--- src/rtl/vga_scan_scheduler.sv ---
// ============================================================================
// vga_scan_scheduler
//
// Master timing and sequencing controller for the parallax VGA pipeline.
// Generates the scan raster (default 832x520 total, 640x480 visible), the
// sync/enable decode, line and frame strobes, and owns the per-layer
// horizontal scroll offsets consumed by the parallax layer datapath.
//
// Optional feature macro: VGA_SCROLL_EN
//   defined   : scroll scheduler and frame counter present; both advance once
//               per frame on the frame_start cycle unless freeze is high.
//   undefined : scroll_offsets and frame_count are tied to zero and freeze is
//               ignored. Timing outputs are identical in both builds.
//
// Ports:
//   clk            in   pixel clock
//   reset          in   asynchronous, active-low reset
//   freeze         in   holds scroll offsets / frame_count at frame boundary
//   hsync          out  horizontal sync, active low
//   vsync          out  vertical sync, active low (whole line incl. h-blank)
//   display_on     out  1 inside the visible window
//   x, y           out  current horizontal / vertical counter values
//   line_start     out  1-cycle pulse when x == 0
//   frame_start    out  1-cycle pulse at x == 0, y == V_VISIBLE
//   frame_count    out  frames completed (wraps at 16 bits)
//   scroll_offsets out  layer i at bits [i*SCROLL_W +: SCROLL_W]
// ============================================================================
module vga_scan_scheduler #(
    parameter int unsigned H_VISIBLE = 640,
    parameter int unsigned H_FRONT   = 24,
    parameter int unsigned H_SYNC    = 64,
    parameter int unsigned H_BACK    = 104,
    parameter int unsigned V_VISIBLE = 480,
    parameter int unsigned V_FRONT   = 9,
    parameter int unsigned V_SYNC    = 3,
    parameter int unsigned V_BACK    = 28,
    parameter int unsigned LAYERS    = 4,
    parameter int unsigned SCROLL_W  = 10
) (
    input  logic                         clk,
    input  logic                         reset,
    input  logic                         freeze,
    output logic                         hsync,
    output logic                         vsync,
    output logic                         display_on,
    output logic [9:0]                   x,
    output logic [9:0]                   y,
    output logic                         line_start,
    output logic                         frame_start,
    output logic [15:0]                  frame_count,
    output logic [LAYERS*SCROLL_W-1:0]   scroll_offsets
);

    // ------------------------------------------------------------------
    // Raster geometry
    // ------------------------------------------------------------------
    localparam int unsigned H_TOTAL = H_VISIBLE + H_FRONT + H_SYNC + H_BACK;
    localparam int unsigned V_TOTAL = V_VISIBLE + V_FRONT + V_SYNC + V_BACK;

    localparam logic [9:0] H_LAST     = 10'(H_TOTAL - 1);
    localparam logic [9:0] H_VIS_END  = 10'(H_VISIBLE);
    localparam logic [9:0] HS_START   = 10'(H_VISIBLE + H_FRONT);
    localparam logic [9:0] HS_END     = 10'(H_VISIBLE + H_FRONT + H_SYNC);

    localparam logic [9:0] V_LAST     = 10'(V_TOTAL - 1);
    localparam logic [9:0] V_VIS_END  = 10'(V_VISIBLE);
    localparam logic [9:0] VS_START   = 10'(V_VISIBLE + V_FRONT);
    localparam logic [9:0] VS_END     = 10'(V_VISIBLE + V_FRONT + V_SYNC);

    // ------------------------------------------------------------------
    // Scan counters
    // ------------------------------------------------------------------
    logic [9:0] h_q, h_d;
    logic [9:0] v_q, v_d;

    always_comb begin
        h_d = h_q + 10'd1;
        v_d = v_q;
        if (h_q == H_LAST) begin
            h_d = '0;
            if (v_q == V_LAST) begin
                v_d = '0;
            end else begin
                v_d = v_q + 10'd1;
            end
        end
    end

    // ------------------------------------------------------------------
    // Output decode from next-state counters, so the registered outputs
    // line up with the registered counter values in the same cycle.
    // ------------------------------------------------------------------
    logic hsync_q,       hsync_d;
    logic vsync_q,       vsync_d;
    logic display_on_q,  display_on_d;
    logic line_start_q,  line_start_d;
    logic frame_start_q, frame_start_d;

    always_comb begin
        hsync_d       = !((h_d >= HS_START) && (h_d < HS_END));
        vsync_d       = !((v_d >= VS_START) && (v_d < VS_END));
        display_on_d  = (h_d < H_VIS_END) && (v_d < V_VIS_END);
        line_start_d  = (h_d == '0);
        frame_start_d = (h_d == '0) && (v_d == V_VIS_END);
    end

    // Reset parks the raster at the first blank line with no strobes; the
    // first pulses appear only when the counters naturally reach them.
    always_ff @(posedge clk or negedge reset) begin
        if (!reset) begin
            h_q           <= '0;
            v_q           <= V_VIS_END;
            hsync_q       <= 1'b1;
            vsync_q       <= 1'b1;
            display_on_q  <= 1'b0;
            line_start_q  <= 1'b0;
            frame_start_q <= 1'b0;
        end else begin
            h_q           <= h_d;
            v_q           <= v_d;
            hsync_q       <= hsync_d;
            vsync_q       <= vsync_d;
            display_on_q  <= display_on_d;
            line_start_q  <= line_start_d;
            frame_start_q <= frame_start_d;
        end
    end

    assign hsync       = hsync_q;
    assign vsync       = vsync_q;
    assign display_on  = display_on_q;
    assign x           = h_q;
    assign y           = v_q;
    assign line_start  = line_start_q;
    assign frame_start = frame_start_q;

    // ------------------------------------------------------------------
    // Scroll scheduler
    // ------------------------------------------------------------------
`ifdef VGA_SCROLL_EN
    logic [SCROLL_W-1:0] off_q [LAYERS];
    logic [SCROLL_W-1:0] off_d [LAYERS];
    logic [15:0]         fc_q, fc_d;

    // Update lands on the edge that ends the frame_start cycle, i.e. at the
    // top of vertical blanking, so offsets never move inside the visible area.
    always_comb begin
        fc_d = fc_q;
        for (int unsigned i = 0; i < LAYERS; i++) begin
            off_d[i] = off_q[i];
        end
        if (frame_start_q && !freeze) begin
            fc_d = fc_q + 16'd1;
            for (int unsigned i = 0; i < LAYERS; i++) begin
                off_d[i] = off_q[i] + SCROLL_W'(i + 1);
            end
        end
    end

    always_ff @(posedge clk or negedge reset) begin
        if (!reset) begin
            fc_q <= '0;
            for (int unsigned i = 0; i < LAYERS; i++) begin
                off_q[i] <= '0;
            end
        end else begin
            fc_q <= fc_d;
            for (int unsigned i = 0; i < LAYERS; i++) begin
                off_q[i] <= off_d[i];
            end
        end
    end

    assign frame_count = fc_q;

    for (genvar g = 0; g < LAYERS; g++) begin : g_pack
        assign scroll_offsets[g*SCROLL_W +: SCROLL_W] = off_q[g];
    end
`else
    logic unused_freeze;

    assign unused_freeze  = freeze;
    assign frame_count    = '0;
    assign scroll_offsets = '0;
`endif

endmodule

--- config.mk ---
export PLATFORM = asap7
export DESIGN_NAME = vga_scan_scheduler
export DESIGN_NICKNAME = d
export VERILOG_FILES = /design/src/rtl/vga_scan_scheduler.sv
export SDC_FILE = /design/constraint.sdc
export NUM_CORES = 1
export LEC_CHECK = 0
export BUFFER_PORTS_ARGS = -buffer_cell BUFx2_ASAP7_75t_R
export CAP_MARGIN = 20
export CORE_MARGIN = 1
export CORE_UTILIZATION = 50
export CORNER = BC
export DETAILED_ROUTE_END_ITERATION = 7
export PLACE_DENSITY_LB_ADDON = 0.25
export REMOVE_ABC_BUFFERS = 1
export SLEW_MARGIN = 30
export SYNTH_ARGS = -nofsm -noshare
export SYNTH_HDL_FRONTEND = slang
export SYNTH_SLANG_ARGS = --single-unit
export TNS_END_PERCENT = 5
--- constraint.sdc ---
# times in ps, capacitances in fF
create_clock -name clk -period 470 [get_ports clk]
set_input_delay 23.5 -clock clk [delete_from_list [all_inputs] [get_ports clk]]
set_output_delay 23.5 -clock clk [all_outputs]
set_load 0.5 [all_outputs]
==> results of run 1 <==
[final timing paths]
path / end / cells past startpoint / slack [ps] / start
worst max-delay path: frame_start / 6 / 192 / x[0]
worst min-delay path: y[2] / 2 / 7 / reset
worst max register to register: frame_start / 6 / 192 / x[0]
worst min register to register: x[0] / 0 / 41 / x[0]
max in group asynchronous: hsync / 2 / 421 / reset
min in group clk: x[0] / 0 / 41 / x[0]
[sequential cells by signal (all words and copies together), names as in the netlist]
register / cells
y: 10
line_start: 1
vsync: 1
x: 10
frame_start: 1
display_on: 1
hsync: 1
[through the flow]
stage	cells	setup WS, ps	total power, mW	hold slack (ps)
detailed placement	273	197.2	0.05615	39.46
floorplan	199	210.4	0.05431	-2.292
global placement	273	197.2	0.05615	39.27
CTS	278	191.4	0.09016	7.909
global route	278	186.2	0.09388	6.825
finish	278	192.1	0.08985	7.152
[Yosys cell counts (2+ instances only)]
library cell | n | area share
AND2x2 | 4 | 0.015
AND3x1 | 4 | 0.015
AND5x1 | 3 | 0.015
AO21x1 | 7 | 0.027
AOI211x1 | 2 | 0.015
BUFx2 | 58 | 0.19
DFFASRHQNx1 | 25 | 0.42
INVx1 | 26 | 0.050
NOR2x1 | 5 | 0.019
OA211x2 | 2 | 0.010
OAI21x1 | 4 | 0.020
OR2x2 | 2 | 0.0077
OR3x1 | 6 | 0.023
OR4x1 | 6 | 0.027
XNOR2x2 | 12 | 0.085
[layout make-up]
cell class	instances	area, um2
multi-input cells	66	7.625
repair buffers	27	1.968
clock buffers	4	0.2916
tie cells	81	3.543
flip-flops and latches	25	9.477
fillers	271	17.89
inverters	27	1.196
well taps	48	1.400
[power groups by stage]
stage | registers (mW) | logic, mW | clock network, mW
detailed placement | 0.0508 | 0.00531 | 0
CTS | 0.0492 | 0.00549 | 0.0355
finish | 0.0492 | 0.00610 | 0.0346
global placement | 0.0508 | 0.00530 | 0
floorplan | 0.0508 | 0.00347 | 0
global route | 0.0492 | 0.00705 | 0.0376
[critical path, stage by stage (launching register included)]
cell	delay [ps]
DFFASRHQNx1	57
OR5x2	50
OR2x2	31
OR4x1	32
XNOR2x2	24
AND5x1	38
AND5x1	31
[routing by layer]
metal / part of all wire / wire (um) / track usage
M2: 0.35 / 128 / 0.1170
M3: 0.42 / 153 / 0.1041
M4: 0.18 / 66 / 0.04504
M5: 0.044 / 16 / 0.02413
M6: 0 / 0 / 0
M7: 0 / 0 / 0
[logic make-up (layout without fill, tap and decap cells)]
| kind of cell | Yosys count | count (layout) | share of synthesized area |
|---|---|---|---|
| buffers and inverters | 86 | 58 | 0.2447 |
| AND/OR/NAND/NOR | 36 | 36 | 0.1570 |
| other | 2 | 81 | 0.003844 |
| flip-flops | 25 | 25 | 0.4164 |
| XOR/XNOR | 14 | 14 | 0.09930 |
| AO/OA/AOI/OAI | 16 | 16 | 0.07880 |
==> results.toml, run 1 <==
[global_route]
grt_usage = 0.05842
grt_overflow_total = 0
grt_max_degree = 26
grt_pass1_vias = 1370
grt_pass1_wl_um = 585

[final_layout]
layout-area-overhead-vs-synth_pct = 12.05
final_cell_mix = "TIELOx1 (56), BUFx2 (31), INVx1 (26)"
final_util = 0.5877
final_common_cell = "TIELOx1"
fin_nets = 234
stdcell_area_um2 = 25.50
drive_gt1_frac = 0.2391
antenna_cells = 0

[drt]
drt-wirelength-per-cell_um = 1.313
drtIter0Drc = 19
routed_via_density = 4.971
drtAntennaViolNets = 0
drtPass1Iterations = 3
drc = 0
wl_um = 365
vias = 1382

[logic_synthesis]
synthArstFlopShare = 1.000
ys_ff_latch = 25
syn_avg_cell_area_um2 = 0.1271
netlist_area_um2 = 22.76
yosysWarnings = 1
synth_flop_cell = "DFFASRHQNx1"
ys_seq_area_frac = 0.4164
synth.distinct_cells = 28
netlist_instances = 179

[critical_path]
cp_data_required_time_ps = 493
worst-path-max-fanout = 9
cp-end-kind = "flip-flop"
cp-start-kind = "flip-flop"
crit_type = "reg2reg"
crit_arrival_ps = 301

[power_and_ir_drop]
peakVddDrop_v = 0.001185
pwr-share-seq = 0.547
p_switching_mw = 0.02890
combPwrFrac = 0.068
leakage_nw = 11.70
internal_power_mw = 0.06094
p_clk_frac = 0.385
cellPowerDensity_mw_per_mm2 = 3523
switching_share = 0.3217

[clock_network]
cts_tree = "done"
numCtsBuffers = 3
post-cts-setup-buffers = 0
post_cts_resize_count = 0
clk_pin_slew_ps = 30
clk_latency_ps = 36
htreeDepth = 1
cts_hold_buf = 1
clockBufferDepth = 2
root_buffer = "BUFx2"
cts.sinks = 25

[outcome]
outcome = "finished, final reports clean"

[timing]
clock_skew_ps = 3.196
finalMaxSlewViolations = 0
setup_violations = 0
post-route-period-util = 0.5913
tns_ps = 0
fmax_mhz = 3598
fin_crit_ps = 277.9
rsz0062_at_grt = "no"
slew_headroom = 0.7363
worst_pin_slew_ps = 84.37
hold_viol = 0

[floorplanning]
fp.dieH_um = 8.746
dieArea_um2 = 76.49
die_w_um = 8.746
core_um2 = 43.39
io_pins = 84
num_rows = 24
initial_core_util = 0.5245

[placed_design]
placed_cell_area_um2 = 25.14
io_buffers = 26
gp_congestion = 0.5185
dp_hpwl_um = 312.2

[hold_path]
min-delay-path-class = "in2async"

[job]
maxCapViolations = 0
No activity file was read; power rests on OpenSTA's default activity.
==> inputs of run 2 (changes only) <==
Settings changed: CORE_UTILIZATION 50 to 43.
Clock period 470 ps to 240 ps, I/O delays scaled along.
==> run 2 against run 1 <==
Effect of this change:
- highest routed layer unchanged
- worst setup slack worse by 190 ps
- count of clock-buffer cells in the layout unchanged
- core utilization decreased by 4.3 points
- combinational power grew 110%
- via count is 8.2% higher
- register-to-register slack worse by 190 ps
- cell count up 8.6%
==> results.toml, run 2 (synthesized netlist as in run 1, its figures left out) <==
[critical_path]
cp_data_required_time_ps = 263
crit_path_max_incr_delay_ps = 47
crit_family = "simple AND/OR/NAND/NOR gates"
rr_startpoint = "x[4]"
cp-end-kind = "flip-flop"
crit_arrival_ps = 257
crit_type = "reg2reg"
cp-start-kind = "flip-flop"
crit_chain = "OR5x2 > OR2x2 > BUFx3 > OR4x1 > XNOR2x2 > NOR2x1 > AND5x1"
path_buf_inv = 1
worstSetupStartpoint = "x[4]"
slowest_stage = "DFFASRHQNx1"
worst-path-max-fanout = 7

[final_layout]
final_cell_mix = "TIELOx1 (56), BUFx2 (33), INVx1 (26)"
stdcell_area_um2 = 27.66
fin_nets = 254
layout-area-overhead-vs-synth_pct = 21.53
fin_cells = 302
final_util = 0.5445
fillers = 295
drive_gt1_frac = 0.3040
antenna_cells = 0
final_common_cell = "TIELOx1"

[timing]
setup_violations = 0
finalWorstSetupSlack_ps = 6.330
fin_crit_ps = 233.7
worst_pin_slew_ps = 59.82
finalMaxSlewViolations = 0
hold_viol = 0
fmax_mhz = 4280
clock_skew_ps = 4.249
slew_headroom = 0.8131
rsz0062_at_grt = "no"
post-route-period-util = 0.9736

[floorplanning]
initial_core_util = 0.4480
fp.dieH_um = 9.275
io_pins = 84
die_w_um = 9.275
dieArea_um2 = 86.03
core_um2 = 50.80
num_rows = 26

[clock_network]
clk_pin_slew_ps = 32
cts.sinks = 25
htreeDepth = 1
clk_latency_ps = 38
cts_tree = "done"
numCtsBuffers = 3
clockBufferDepth = 2
root_buffer = "BUFx2"

[placed_design]
placed_cell_area_um2 = 26.56
io_buffers = 26
dp_hpwl_um = 329.6
place_inst = 292
dp_slack_ps = 11.45
gp_congestion = 0.5032

[drt]
drtIter0Drc = 18
drt-wirelength-per-cell_um = 1.348
drtPass1Iterations = 4
vias = 1496
wl_um = 407
routed_via_density = 4.954
drtAntennaViolNets = 0
drc = 0

[global_route]
grt_max_degree = 20
grt_overflow_total = 0
grt_pass1_wl_um = 641
grt_usage = 0.05861
grt_pass1_vias = 1453

[outcome]
outcome = "finished, final reports clean"

[hold_path]
min-delay-path-class = "in2async"

[power_and_ir_drop]
p_total_mw = 0.2017
peakVddDrop_v = 0.001896
leakage_nw = 14.52
cellPowerDensity_mw_per_mm2 = 7294

[job]
maxCapViolations = 0
[run 2: what timing repair did]
action                     4_1_cts  5_1_grt
gates resized for setup          0        1
hold buffers                     4        0
hold endpoints to repair        25        0
setup endpoints to repair        0        1
setup buffers                    0        2
[run 2: worst paths after layout]
path | cells past startpoint | slack [ps] | end
max in group asynchronous | 5 | 180 | y[9]
setup reg to reg | 7 | 6 | frame_start
hold / removal | 4 | 9 | hsync
hold reg to reg | 1 | 46 | x[0]
setup / recovery | 7 | 6 | frame_start
min in group clk | 1 | 46 | x[0]
[run 2: metrics by stage]
step | hold WS, ps | setup TNS (ps)
finish | 8.552 | 0
global route | 7.318 | 0
CTS | 7.293 | 0
detailed placement | 27.70 | 0
global placement | 27.80 | 0
floorplan | -13.79 | -19.61
[run 2: power by group]
group / total (mW) / internal, mW / switching [mW]
Clock: 0.0924 / 0.0454 / 0.0469
Sequential: 0.0963 / 0.0963 / 0
Combinational: 0.0130 / 0.00139 / 0.0116
[run 2: layout make-up]
type	count	area (um2)	share of cell area
Sequential cell	25	9.477	0.3426
Tie cell	81	3.543	0.1281
Multi-Input combinational cell	66	7.800	0.2820
Inverter	27	1.196	0.04323
Clock buffer	4	0.4520	0.01634
Timing Repair Buffer	47	3.674	0.1328
Tap cell	52	1.516	0.05482
[run 2: metal layers]
metal	part of all wire	up-vias	track usage	wire [um]
M1	-	570	-	-
M3	0.46	115	0.1089	188
M2	0.36	770	0.1178	147
M7	0	-	0	0
M6	0	0	0	0
M4	0.12	41	0.03211	47
M5	0.057	0	0.03057	23
[run 2: worst reg2reg max path, stage delays in order, from the launching register on]
cell and delay [ps]:
DFFASRHQNx1 47, OR5x2 41, OR2x2 20, BUFx3 19
OR4x1 28, XNOR2x2 21, NOR2x1 12, AND5x1 31
